[src/rtl/tff_bank_sequencer.sv]
// Start/stop up/down counter built from a bank of T flip-flops. The sequencer
// computes the per-bit toggle vector each cycle, and the bank applies it.

module tff_bank #(
  parameter int unsigned WIDTH = 4
) (
  input  logic             clk,
  input  logic             rst,
  input  logic             load_en,
  input  logic [WIDTH-1:0] load_val,
  input  logic [WIDTH-1:0] t_vec,
  output logic [WIDTH-1:0] q
);

  logic [WIDTH-1:0] q_q, q_d;

  always_comb begin
    q_d = q_q ^ t_vec;
    if (load_en) q_d = load_val;
  end

  always_ff @(posedge clk) begin
    if (rst) q_q <= '0;
    else     q_q <= q_d;
  end

  assign q = q_q;

endmodule

module tff_bank_sequencer #(
  parameter int unsigned WIDTH = 4
) (
  input  logic             clk,
  input  logic             rst,
  input  logic             start,
  input  logic             stop,
  input  logic             up_dn,
  input  logic             load,
  input  logic [WIDTH-1:0] load_val,
  input  logic [WIDTH-1:0] limit,
  input  logic             reload,
  output logic [WIDTH-1:0] q,
  output logic [WIDTH-1:0] t_vec,
  output logic             busy,
  output logic             done
);

  typedef enum logic [1:0] {IDLE, RUN, HOLD, DONE} state_e;

  state_e state_q, state_d;
  logic   done_q, done_d;

  logic [WIDTH-1:0] up_tog, dn_tog;
  logic             run_active, limit_eq, hit, count_en, load_en;

  assign run_active = (state_q == RUN) && !stop && !rst;
  assign limit_eq   = (q == limit);
  // The cycle after a reload hit (done_q high) does not re-detect the limit,
  // and q parks there, so load_val==limit yields done every second cycle.
  assign hit        = run_active && limit_eq && !done_q;
  assign count_en   = run_active && !limit_eq;
  assign load_en    = !rst && ((((state_q == IDLE) || (state_q == HOLD)) && load) ||
                               (hit && reload));

  always_comb begin
    up_tog    = '0;
    dn_tog    = '0;
    up_tog[0] = 1'b1;
    dn_tog[0] = 1'b1;
    for (int unsigned i = 1; i < WIDTH; i++) begin
      up_tog[i] = up_tog[i-1] & q[i-1];
      dn_tog[i] = dn_tog[i-1] & ~q[i-1];
    end
  end

  assign t_vec = count_en ? (up_dn ? up_tog : dn_tog) : '0;

  tff_bank #(.WIDTH(WIDTH)) u_bank (
    .clk      (clk),
    .rst      (rst),
    .load_en  (load_en),
    .load_val (load_val),
    .t_vec    (t_vec),
    .q        (q)
  );

  always_comb begin
    state_d = state_q;
    done_d  = 1'b0;
    case (state_q)
      IDLE: if (start && !stop) state_d = RUN;
      RUN: begin
        if (stop) begin
          state_d = HOLD;
        end else if (hit) begin
          done_d = 1'b1;
          if (!reload) state_d = DONE;
        end
      end
      HOLD: if (start && !stop) state_d = RUN;
      DONE: state_d = IDLE;
      default: state_d = IDLE;
    endcase
  end

  always_ff @(posedge clk) begin
    if (rst) begin
      state_q <= IDLE;
      done_q  <= 1'b0;
    end else begin
      state_q <= state_d;
      done_q  <= done_d;
    end
  end

  assign busy = (state_q == RUN) || (state_q == HOLD);
  assign done = done_q;

endmodule

[config.mk]
export PLATFORM = ihp-sg13g2
export DESIGN_NAME = tff_bank_sequencer
export DESIGN_NICKNAME = d
export VERILOG_FILES = /design/src/rtl/tff_bank_sequencer.sv
export SDC_FILE = /design/constraint.sdc
export NUM_CORES = 1
export LEC_CHECK = 0
export ABC_CLOCK_PERIOD_IN_PS = 3900
export BUFFER_PORTS_ARGS = -buffer_cell sg13g2_buf_4
export CAP_MARGIN = 10
export CELL_PAD_IN_SITES_DETAIL_PLACEMENT = 1
export CELL_PAD_IN_SITES_GLOBAL_PLACEMENT = 2
export CORE_AREA = 18 18 81 84
export DETAILED_ROUTE_END_ITERATION = 16
export DIE_AREA = 0 0 99 102
export PLACE_DENSITY_LB_ADDON = 0.1
export RECOVER_POWER = 100
export SYNTH_ARGS = -nofsm -noshare
export SYNTH_HDL_FRONTEND = slang
export SYNTH_HIERARCHICAL = 1
export SYNTH_SLANG_ARGS = --single-unit
export TNS_END_PERCENT = 50
[constraint.sdc]
create_clock -name clk -period 3.9 [get_ports clk]
set_clock_uncertainty 0.1 [all_clocks]
set_input_delay 0 -clock clk [delete_from_list [all_inputs] [get_ports clk]]
set_output_delay 0 -clock clk [all_outputs]
set_load 0.005 [all_outputs]
# After elaboration in Yosys (flattened, before gate mapping)
# Index checks and enable logic that the tools add are counted.
# totals
reg_bits,7
latchBits,0
ram_bits,0
mem_bits_ro,0
input_bits,15
out_inout_bits,10
elab_cells,48
memories,0
# op_classes
n_addsub,0
mul,0
div_mod_pow,0
n_lt_le_gt_ge,0
n_eq_ne,7
shift,0
mux,9
bitwise_logic,9
n_reduce_logical,20
# op_table
cell,count
2-to-1 mux 4 bit,3
logical AND 1 bit,9
2-to-1 mux 2 bit,4
!= test 3 bit (second input constant),2
case mux 2 bit (3 select lines),1
bitwise AND 1 bit,4
equality test 2 bit (second input constant),2
equality test 4 bit,1
logical NOT 1 bit,4
NOT 1 bit,4
bitwise XOR 4 bit,1
logical OR 1 bit,3
AND reduction 3 bit,1
OR reduction 3 bit,1
equality test 2 x 1 -> 1 bit (second input constant),1
logical NOT 2 bit,1
!= test 2 x 1 -> 1 bit (second input constant),1
OR reduction 2 bit,1
2-to-1 mux 1 bit,1

# Longest topological paths before layout
# Gate-level depths: netlist of the first run.
# depth
ltp_word,9
depth_mapped,7

# By module
# Netlist of the first run, hierarchy kept.
# modules_own_cells
module,instances,cells_per_inst,area_each_um2,seq_area_each_um2
tff_bank_sequencer,1,39,502.6,147.0
tff_bank,1,21,362.9,196.0

# Worst setup path before layout of the first run
# OpenSTA, ideal clock, no wires.
# synth_timing
kind,register -> register
from,"reg u_bank.q_q[0], in the netlist u_bank/q[0]"
to,"reg u_bank.q_q[0], in the netlist u_bank/q[0]"
setup_time_ps,119
arrival_time_ps,1036
required_ps,3681
slack_ps,2645
stages_incl_launch_ff,7
n_path_buf,0
path_cell_list,dfrbpq_1 xnor2_1 nand4_1 o21ai_1 nand2b_1 o21ai_1 nor2_1
# synth_via
elab_chain_len,7
word_cells_on_any_way,11
# synth_rtl
element,line_no,rtl
"start, declared",15,"logic [WIDTH-1:0] q_q, q_d;"
"start signal, assigned",24,else q_q <= q_d;
equality test 4 bit,58,assign limit_eq = (q == limit);
logical AND 1 bit (2 in a row),61,assign hit = run_active && limit_eq && !done_q;
logical AND 1 bit,64,(hit && reload));
logical OR 1 bit,63,assign load_en = !rst && ((((state_q == IDLE) || (state_q == HOLD)) && load) ||
logical AND 1 bit,63,
via load_en,55,"logic run_active, limit_eq, hit, count_en, load_en;"
2-to-1 mux 4 bit,19,if (load_en) q_d = load_val;
# The timed path passes the listed nets, and every way through them passes these cells.
# A chain may end at the register's enable or synchronous reset.

# Final worst setup path of the first run
# layout_timing
from,in rst
to,"reg u_bank.q_q[3], in the netlist u_bank/q[3]"
# layout_via
elab_chain_len,8
word_cells_on_any_way,11
# layout_rtl
element,line_no,rtl
"start, declared",35,"input logic rst,"
logical NOT 1 bit (*),"57, 63",
logical AND 1 bit,57,assign run_active = (state_q == RUN) && !stop && !rst;
logical AND 1 bit (2 in a row),61,
logical AND 1 bit,64,
logical OR 1 bit,63,
logical AND 1 bit (*),63,
via load_en,55,
2-to-1 mux 4 bit (*),19,
# Mark *: on every way through the listed nets, which the timed path passes. The rest lies on a longest branch.

==> impl_results.md, run 1 <==
* Net count, final at 117
* Count of cell types in the netlist at 19
* Vias/cell at a little under 5
* WL Metal4 at 5 µm
* Die area at 10100 µm²
* Die height at 102 µm
* Power Density at 122 nW/µm²
* Fin Setup TNS at 0 ns
* VDD IR max at 0.695 mV
* Slew Viols, Final at 0
* #FFs+latches synth at 7
* Combinational power share at 0.197
* Leak Pwr at 160 nW
* Crit share post-route at 0.388
* Area of the multi-input gates at 474 µm²
* First DRT Iteration DRCs at 29
* Fillers at 299
* Worst EP required at approximately 3.8 ns
* Vias in the first global route at 530
* Critical path arrival at 1.45 ns
* Rel. slew slack at 0.852
* CTS tree: built
* Final hold vios at 0
* Psw at 32.4 µW
* Area contributors post-synth: dfrbpq_1 (40%), xor2_1 (10%), xnor2_1 (6.7%)
* Placer Congestion at 0.471
* Drt drc at 0
* Pwr Total at 172 µW
* Sw frac at 0.188
* Gates resized, CTS repair at 0
* Routed vias at 495
* Worst Setup Start Kind: input pin
* Starting Density at 0.216
* Initial antenna violation count at 0
* Most frequent cells in the layout: buf_4 (13), dlygate4sd2_1 (11), dlygate4sd3_1 (8), dfrbpq_1 (7), tiehi (7)
* Setup repair after global routing missed its margin: false
* R2R Path Start: u_bank/q[0]$_SDFF_PP0_
* Area grow syn2layout at 63.3%
* Syn avg cell area at 14.4 µm²
* Crit path to: u_bank/q[3]$_SDFF_PP0_
* Clock Path Buffers at 2
* Share of power burned in registers at 0.610
* CTS H-tree depth at 1
* Clock network power share at 0.193
* DR WL/cell at 22.0 µm
* Most common cell after layout, fill and taps aside: buf_4
* Largest net degree at the start of global routing at 9
* Io pins at 25
* Minimum clock period at 1.51 ns
* Fmax achieved at 661 MHz
* Post-Route WL at 2220 µm
* First-pass GRT wire length at 3330 µm
* Setup crit end kind: flip-flop
* FP Rows at 17
* Post-synthesis sequential area ratio at 0.396
* Routed Antenna Nets at 0
* Clk slew on worst S/H paths at 0.05 ns
* Synth Instances at 60
* Ant diodes at 0
* Worst setup path class: input pin to flip-flop
* Synth warn at 4
* Router iterations before antenna repair at 2
* DPL Wire Length at ~1700 µm
* Max-fanout violation count at 0
* Metal2 wire length at 1260 µm
* Top cell type's share of synthesized area at 0.396
* Status: finished, final reports clean
* Cell taking the most area after synthesis: dfrbpq_1
* Final core occ at 0.352
* Reg2Reg Depth at 6
* Syn Std Cell Area at just under 900 µm²
* GR Overflow Total at 0
* Die extent in x at between 90 and 100 µm
* Global Route Usage Sum at 0.0312
* Reg area at 343 µm²
* Critical path peak fanout at 8
* Total of max-cap violations at 0
* Clock sink count at 7
* Worst hold path class: input pin to flip-flop
* Flop2flop setup slack at 2.44 ns
* I/O Buffers at 24
* Internal power at 140 µW
* Fraction of layout cells with a size suffix above 1 at 0.178
* Slew @ Worst Pin at 0.371 ns
* Tapcells at 0
* Worst-Skew Late Latency at 0.15 ns
* Setup Viol. Count Final at 0
* Highest Signal Layer: Metal4
* Clock root cell: buf_2
* Num CTS Buffers at 3
* Core area at about 4000 µm²
* CP Launch Point: rst
* WL Metal3 at 960 µm
* RR Endpoint: u_bank/q[3]$_SDFF_PP0_
routing by layer:
| metal | up-vias | track usage |
|---|---|---|
| Metal2 | 213 | 0.0790 |
| Metal4 | 0 | 0 |
| Metal5 | - | 0 |
| Metal1 | 280 | - |
| Metal3 | 2 | 0.0487 |
state kept, by name, summed over array words and instances, names as in the netlist:
register  flops
done          1
state_q       2
u_bank/q      4
through the flow:
stage	std cells	hold WS, ns	setup slack [ns]	area [µm²]
after global placement	89	0.0506	2.48	1250
after floorplan	65	-0.0441	2.64	902
final	101	0.0264	2.39	1410
after detailed placement	89	0.0515	2.41	1250
after global routing	101	0.0348	2.27	1410
after CTS	101	0.0330	2.38	1410
power by group through the flow:
stage               clock, mW  combinational (mW)  sequential [mW]
floorplan                   0              0.0135            0.106
global placement            0              0.0304            0.107
detailed placement          0              0.0302            0.107
CTS                    0.0354              0.0355            0.105
global route           0.0399              0.0371            0.105
finish                 0.0332              0.0339            0.105
area by class of cell:
type	instances	share of cell area
Clock buffer	3	0.0193
Clock inverter	1	0.00385
Inverter	5	0.0193
Multi-Input combinational cell	45	0.335
Sequential cell	7	0.243
Tie cell	7	0.0359
Timing Repair Buffer	33	0.344
critical path, stage by stage:
cell	delay (ns)
dlygate4sd3_1	0.36
dlygate4sd2_1	0.22
nor3_1	0.19
nand3b_1	0.12
o21ai_1	0.32
nand2b_1	0.13
o21ai_1	0.06
nor2_1	0.05
cells in the mapped netlist (all sizes together):
library cell / count
dfrbpq: 7
nand2b: 6
nor2: 6
o21ai: 6
xor2: 6
inv: 5
a21oi: 4
xnor2: 4
nor3: 3
nand3: 2
nand4: 2
tiehi: 2
a22oi: 1
buf: 1
nand2: 1
nand3b: 1
nor4: 1
or3: 1
or4: 1
cell families (layout without fill, tap and decap cells):
kind of cell	after synthesis	in the layout	synth area share
buf+inv	6	42	0.0398
other cells	2	7	0.0168
compound gates	11	11	0.117
flops	7	7	0.396
xor+xnor	10	10	0.168
simple gates	24	24	0.262
how the worst min path moves through the flow:
stage	slack [ns]	from	cells after the start	to
3_5_place_dp	0.05	stop	2	state_q[0]$_SDFFE_PP0P_
4_1_cts	0.03	limit[1]	4	done$_SDFF_PP0_
6_report	0.03	limit[2]	4	done$_SDFF_PP0_
3_3_place_gp	0.05	stop	2	state_q[0]$_SDFFE_PP0P_
2_1_floorplan	-0.04	rst	1	u_bank/q[0]$_SDFF_PP0_
5_1_grt	0.03	limit[2]	4	done$_SDFF_PP0_
what timing repair did:
action / 4_1_cts / 5_1_grt
endpoints found under the hold margin: 7 / 0
setup buffers: 0 / 0
hold buffers: 8 / 0
Note: power is estimated with default switching activity, not from simulation.
==> inputs of run 2 (changes only) <==
- ABC_CLOCK_PERIOD_IN_PS: 3900 -> 1400
- clock period: 3.9 -> 1.4 ns (I/O delays scaled with it)
==> impl_results.md, run 2 (synthesis gave the netlist of run 1 again) <==
* Slowest cell on the critical path: dfrbpq_1 (was dlygate4sd3_1)
* Ant diodes at 0 (unchanged)
* CP peak stage delay at 0.23 ns (was 0.36 ns)
* Slew Viols, Final at 0 (unchanged)
* Post-Route WL at 2420 µm (was 2220 µm)
* Die extent in x at 99 µm (unchanged)
* Worst hold path class: input pin to flip-flop (unchanged)
* VDD IR max at 2.59 mV (was 0.695 mV)
* CTS tree: built (unchanged)
* Metal2 wire length at 1310 µm (was 1260 µm)
* Net count, final at 124 (was 117)
* Final Non-Filler Cells at 108 (was 101)
* Minimum clock period at ~1.3 ns
* DP Cell Count at 93 (was 89)
* Fmax achieved at 790 MHz
* GR Overflow Total at 0 (unchanged)
* Fraction of layout cells with a size suffix above 1 at 0.231 (was 0.178)
* Max-fanout violation count at 0 (unchanged)
* Final hold vios at 0 (unchanged)
* Rel. slew slack at 0.928 (was 0.852)
* Leak Pwr at 155 nW (was 160 nW)
* Setup crit end kind: flip-flop (unchanged)
* Most common cell after layout, fill and taps aside: buf_4 (unchanged)
* Critical path peak fanout at 8 (unchanged)
* Worst EP required at 1.34 ns (was 3.83 ns)
* CTS H-tree depth at 1 (unchanged)
* Area of the multi-input gates at 484 µm² (was 474 µm²)
* Worst Setup Start Kind: flip-flop (was input pin)
* WL Metal3 at 1090 µm (was 960 µm)
* Worst-Skew Late Latency at 0.16 ns (was 0.15 ns)
* Most frequent cells in the layout: buf_4 (16), dlygate4sd3_1 (8), tiehi (7), dlygate4sd2_1 (7), buf_1 (7) (was buf_4 (13), dlygate4sd2_1 (11), dlygate4sd3_1 (8), dfrbpq_1 (7), tiehi (7))
* Core area at 4010 µm² (unchanged)
* Clk slew on worst S/H paths at 0.06 ns (was 0.05 ns)
* Hold WS at 0.0334 ns (was 0.0264 ns)
* Clock sink count at 7 (unchanged)
* Largest register FFs at 4 (unchanged)
* Placer Congestion at 0.471 (about the same)
* Tapcells at 0 (unchanged)
* Total of max-cap violations at 0 (unchanged)
* Slew @ Worst Pin at 0.180 ns (was 0.371 ns)
* Worst setup path class: flip-flop to flip-flop (was input pin to flip-flop)
* WL Metal4 at 16 µm (was 5 µm)
* First DRT Iteration DRCs at 21 (was 29)
* DPL Wire Length at 1950 µm (was 1740 µm)
* Vias in the first global route at 602 (was 530)
* Routed vias at 536 (was 495)
* Area grow syn2layout at 70.9% (was 63.3%)
* Cell area after placement at 1280 µm² (was 1250 µm²)
* DR WL/cell at 22.4 µm (was 22.0 µm)
* Largest net degree at the start of global routing at 9 (unchanged)
* Power Density at 335 nW/µm² (was 122 nW/µm²)
* Num CTS Buffers at 3 (unchanged)
* Setup repair after global routing missed its margin: false (unchanged)
* Vias/cell at 4.96 (was 4.90)
* Worst setup margin at 0.135 ns (was 2.39 ns)
* Worst path cell trace: xnor2_1, nand4_1, buf_1, buf_1, o21ai_1, buf_2, nand2b_1, o21ai_1, nor2_1 (was dlygate4sd3_1, dlygate4sd2_1, nor3_1, nand3b_1, o21ai_1, nand2b_1, o21ai_1, nor2_1)
* Router iterations before antenna repair at 4 (was 2)
* Fillers at 307 (was 299)
* FP Rows at 17 (unchanged)
* Fin Setup TNS at 0 ns (unchanged)
* Initial antenna violation count at 0 (unchanged)
* Reg area at 345 µm² (was 343 µm²)
* Setup Viol. Count Final at 0 (unchanged)
* First-pass GRT wire length at 3760 µm (was 3330 µm)
* Routed Antenna Nets at 0 (unchanged)
* Io pins at 25 (unchanged)
* Status: finished, final reports clean (unchanged)
* Global Route Usage Sum at 0.0357 (was 0.0312)
* Crit share post-route at 0.904
* Starting Density at 0.216 (unchanged)
* Critical path arrival at 1.21 ns (was 1.45 ns)
* Final instance area at 1480 µm² (was 1410 µm²)
* Die height at 102 µm (unchanged)
* I/O Buffers at 24 (unchanged)
* Clock root cell: buf_2 (unchanged)
* Clock Path Buffers at 2 (unchanged)
* Die area at 10100 µm² (unchanged)
* Pre-CTS setup slack at 0.0339 ns (was 2.41 ns)
* Drt drc at 0 (unchanged)
==> run 2: critical path: cells and delay by family, from the launching register on <==
kind | cells | cell delay (ns)
and+or+nand+nor | 3 | 0.24
AOI/OAI and AO/OA | 2 | 0.13
xor gates and xnor gates | 1 | 0.11
DFF | 1 | 0.23
buffers and inverters | 3 | 0.34
==> run 2: metal layers <==
layer | up-vias | part of all wire | track usage
Metal1 | 294 | - | -
Metal4 | 0 | 0.0066 | 0
Metal3 | 6 | 0.45 | 0.0539
Metal5 | - | 0 | 0
Metal2 | 236 | 0.54 | 0.0926
==> run 2: timing repair <==
action	in CTS	in global routing
hold buffers	8	0
gates resized for setup	0	3
setup buffers	0	3
setup endpoints to repair	0	7
endpoints found under the hold margin	7	0
==> run 2: final cells by class <==
cell class                      count  area share
Timing Repair Buffer               40       0.364
Multi-Input combinational cell     45       0.328
Sequential cell                     7       0.233
Tie cell                            7      0.0344
Clock buffer                        3      0.0184
Inverter                            5      0.0184
Clock inverter                      1     0.00368
==> run 2: path summary, 6_finish.rpt <==
kind                               start                 endpoint  slack [ns]  depth (start not counted)
setup / recovery  u_bank/q[3]$_SDFF_PP0_   u_bank/q[0]$_SDFF_PP0_        0.13                          9
hold / removal                     start  state_q[1]$_SDFFE_PP0P_        0.03                          4
setup reg to reg  u_bank/q[3]$_SDFF_PP0_   u_bank/q[0]$_SDFF_PP0_        0.13                          9
hold reg to reg          done$_SDFF_PP0_          done$_SDFF_PP0_        0.19                          1
==> run 2: power by group <==
group | internal (mW) | total (mW) | switching, mW
combinational | 0.0665 | 0.105 | 0.0389
sequential | 0.283 | 0.290 | 0.00713
clock | 0.0447 | 0.101 | 0.0557
==> run 2: per-stage QoR <==
step	power, mW	util
2_1_floorplan	0.333	-
3_3_place_gp	0.385	0.319
3_5_place_dp	0.386	0.319
4_1_cts	0.502	0.360
5_1_grt	0.525	0.369
6_report	0.496	0.369
==> inputs of run 3 (changes only) <==
- PLACE_DENSITY: default -> 0.69
- PLACE_DENSITY_LB_ADDON: 0.1 -> default
==> impl_results.md, run 3 (synthesis gave the netlist of run 1 again) <==
* Status: finished, final reports clean (unchanged)
* Fmax achieved at 813 MHz (was 790 MHz)
* Setup repair after global routing missed its margin: false (unchanged)
* WL Metal3 at 1120 µm (was 1090 µm)
* Metal2 wire length at 1140 µm (was 1310 µm)
* Placer Congestion at 0.491 (was 0.471)
* Most frequent cells in the layout: buf_4 (16), dlygate4sd3_1 (8), dfrbpq_1 (7), tiehi (7) (was buf_4 (16), dlygate4sd3_1 (8), tiehi (7), dlygate4sd2_1 (7), buf_1 (7))
* Leak Pwr at 160 nW (was 155 nW)
* Ant diodes at 0 (unchanged)
* Routed vias at 521 (was 536)
* I/O Buffers at 24 (unchanged)
* Tapcells at 0 (unchanged)
* VDD IR max at 1.67 mV (was 2.59 mV)
* First-pass GRT wire length at 3650 µm (was 3760 µm)
* GR Overflow Total at 0 (unchanged)
* FP Rows at 17 (unchanged)
* Vias in the first global route at 584 (was 602)
* Worst-Skew Late Latency at 0.15 ns (was 0.16 ns)
* Io pins at 25 (unchanged)
* Setup bufs post-CTS at 0 (unchanged)
* Internal power at 393 µW (was 394 µW)
* Global Route Usage Sum at 0.0337 (was 0.0357)
* Clock sink count at 7 (unchanged)
* Die area at 10100 µm² (unchanged)
* Minimum clock period at 1.23 ns (was 1.27 ns)
* Final hold vios at 0 (unchanged)
* Critical path arrival at 1.16 ns (was 1.21 ns)
* Router iterations before antenna repair at 3 (was 4)
* Power Density at 330 nW/µm² (was 335 nW/µm²)
* Fin Setup TNS at 0 ns (unchanged)
* Routed Antenna Nets at 0 (unchanged)
* Fraction of layout cells with a size suffix above 1 at 0.226 (was 0.231)
* Clock root cell: buf_2 (unchanged)
* Worst Setup Start Kind: flip-flop (unchanged)
* Slew @ Worst Pin at 0.223 ns (was 0.180 ns)
* Starting Density at 0.216 (unchanged)
* Worst hold path class: input pin to flip-flop (unchanged)
* Final core occ at 0.365 (was 0.369)
* Setup crit end kind: flip-flop (unchanged)
* Flop2flop setup slack at 0.17 ns (was 0.13 ns)
* Total of max-cap violations at 0 (unchanged)
* WL Metal4 at 0 µm (was 16 µm)
* Share of power burned in registers at 0.596 (was 0.585)
* Slew Viols, Final at 0 (unchanged)
* DR WL/cell at 21.4 µm (was 22.4 µm)
* Drt drc at 0 (unchanged)
* Max-fanout violation count at 0 (unchanged)
* Sw frac at 0.187 (was 0.205)
* Rel. slew slack at 0.911 (was 0.928)
* Post-Route WL at 2260 µm (was 2420 µm)
* Clock network power share at 0.186 (was 0.203)
* Vias/cell at 4.92 (was 4.96)
* Initial antenna violation count at 0 (unchanged)
* Psw at 90.3 µW (was 102 µW)
* Critical path peak fanout at 7 (was 8)
* Clk slew on worst S/H paths at 0.05 ns (was 0.06 ns)
* Combinational power share at 0.218 (was 0.213)
* Area grow syn2layout at 69.0% (was 70.9%)
* DPL Wire Length at 1900 µm (was 1950 µm)
* CTS H-tree depth at 1 (unchanged)
* Setup Viol. Count Final at 0 (unchanged)
* Num CTS Buffers at 3 (unchanged)
* Worst EP required at 1.33 ns (was 1.34 ns)
* CTS tree: built (unchanged)
* Most common cell after layout, fill and taps aside: buf_4 (unchanged)
* Largest register FFs at 4 (unchanged)
* First DRT Iteration DRCs at 23 (was 21)
* Largest net degree at the start of global routing at 9 (unchanged)
* Net count, final at 122 (was 124)
* Die extent in x at 99 µm (unchanged)
* Die height at 102 µm (unchanged)
* Crit share post-route at 0.879 (was 0.904)
* Clock Path Buffers at 2 (unchanged)
* Worst setup path class: flip-flop to flip-flop (unchanged)
* Core area at 4010 µm² (unchanged)
* Highest Signal Layer: Metal3 (was Metal4)
-- run 3: per-stage QoR --
stage                     setup WS, ns  hold WS (ns)  total power, mW  area (µm²)  instances
after floorplan                  0.145       -0.0441            0.333         902         65
after global placement        -0.00184        0.0494            0.385        1290         94
after detailed placement      -0.00515        0.0492            0.386        1290         94
after CTS                       0.0328        0.0470            0.492        1450        106
after global routing            0.0246        0.0544            0.509        1460        106
final                            0.170        0.0533            0.483        1460        106
-- run 3: layer usage --
layer	global-route usage	up-vias
Metal5	0	-
Metal2	0.0780	227
Metal1	-	294
Metal4	0	0
Metal3	0.0583	0
-- run 3: what timing repair did --
action                                  4_1_cts  5_1_grt
pin swaps                                     0        1
hold buffers                                  8        0
endpoints found under the setup margin        2        4
gates resized for setup                       1        2
endpoints found under the hold margin         7        0
-- run 3: layout make-up --
cell class              count  area (µm²)
clock buffers               3        27.2
tie cells                   7        50.8
clock inverters             1        5.44
repair buffers             38         524
inverters                   5        27.2
fillers                   294        2550
flip-flops and latches      7         343
multi-input cells          45         484
-- run 3: final timing paths --
path / depth (start not counted) / end / from
max: 6 / u_bank/q[3]$_SDFF_PP0_ / u_bank/q[0]$_SDFF_PP0_
min: 4 / state_q[1]$_SDFFE_PP0P_ / start
max reg2reg: 6 / u_bank/q[3]$_SDFF_PP0_ / u_bank/q[0]$_SDFF_PP0_
min reg2reg: 1 / done$_SDFF_PP0_ / done$_SDFF_PP0_
-- run 3: worst max-delay path: stages (launching register included) --
cell and delay [ns]:
dfrbpq_1 0.19, buf_1 0.15, or4_2 0.27, a21oi_1 0.13
xor2_1 0.14, o21ai_1 0.07, nor2_1 0.05
-- run 3: power groups by stage --
stage | combinational [mW] | sequential (mW) | clock [mW]
after detailed placement | 0.0940 | 0.292 | 0
after global placement | 0.0930 | 0.292 | 0
after CTS | 0.109 | 0.288 | 0.0951
after floorplan | 0.0375 | 0.295 | 0
final | 0.105 | 0.288 | 0.0898
after global routing | 0.117 | 0.288 | 0.104
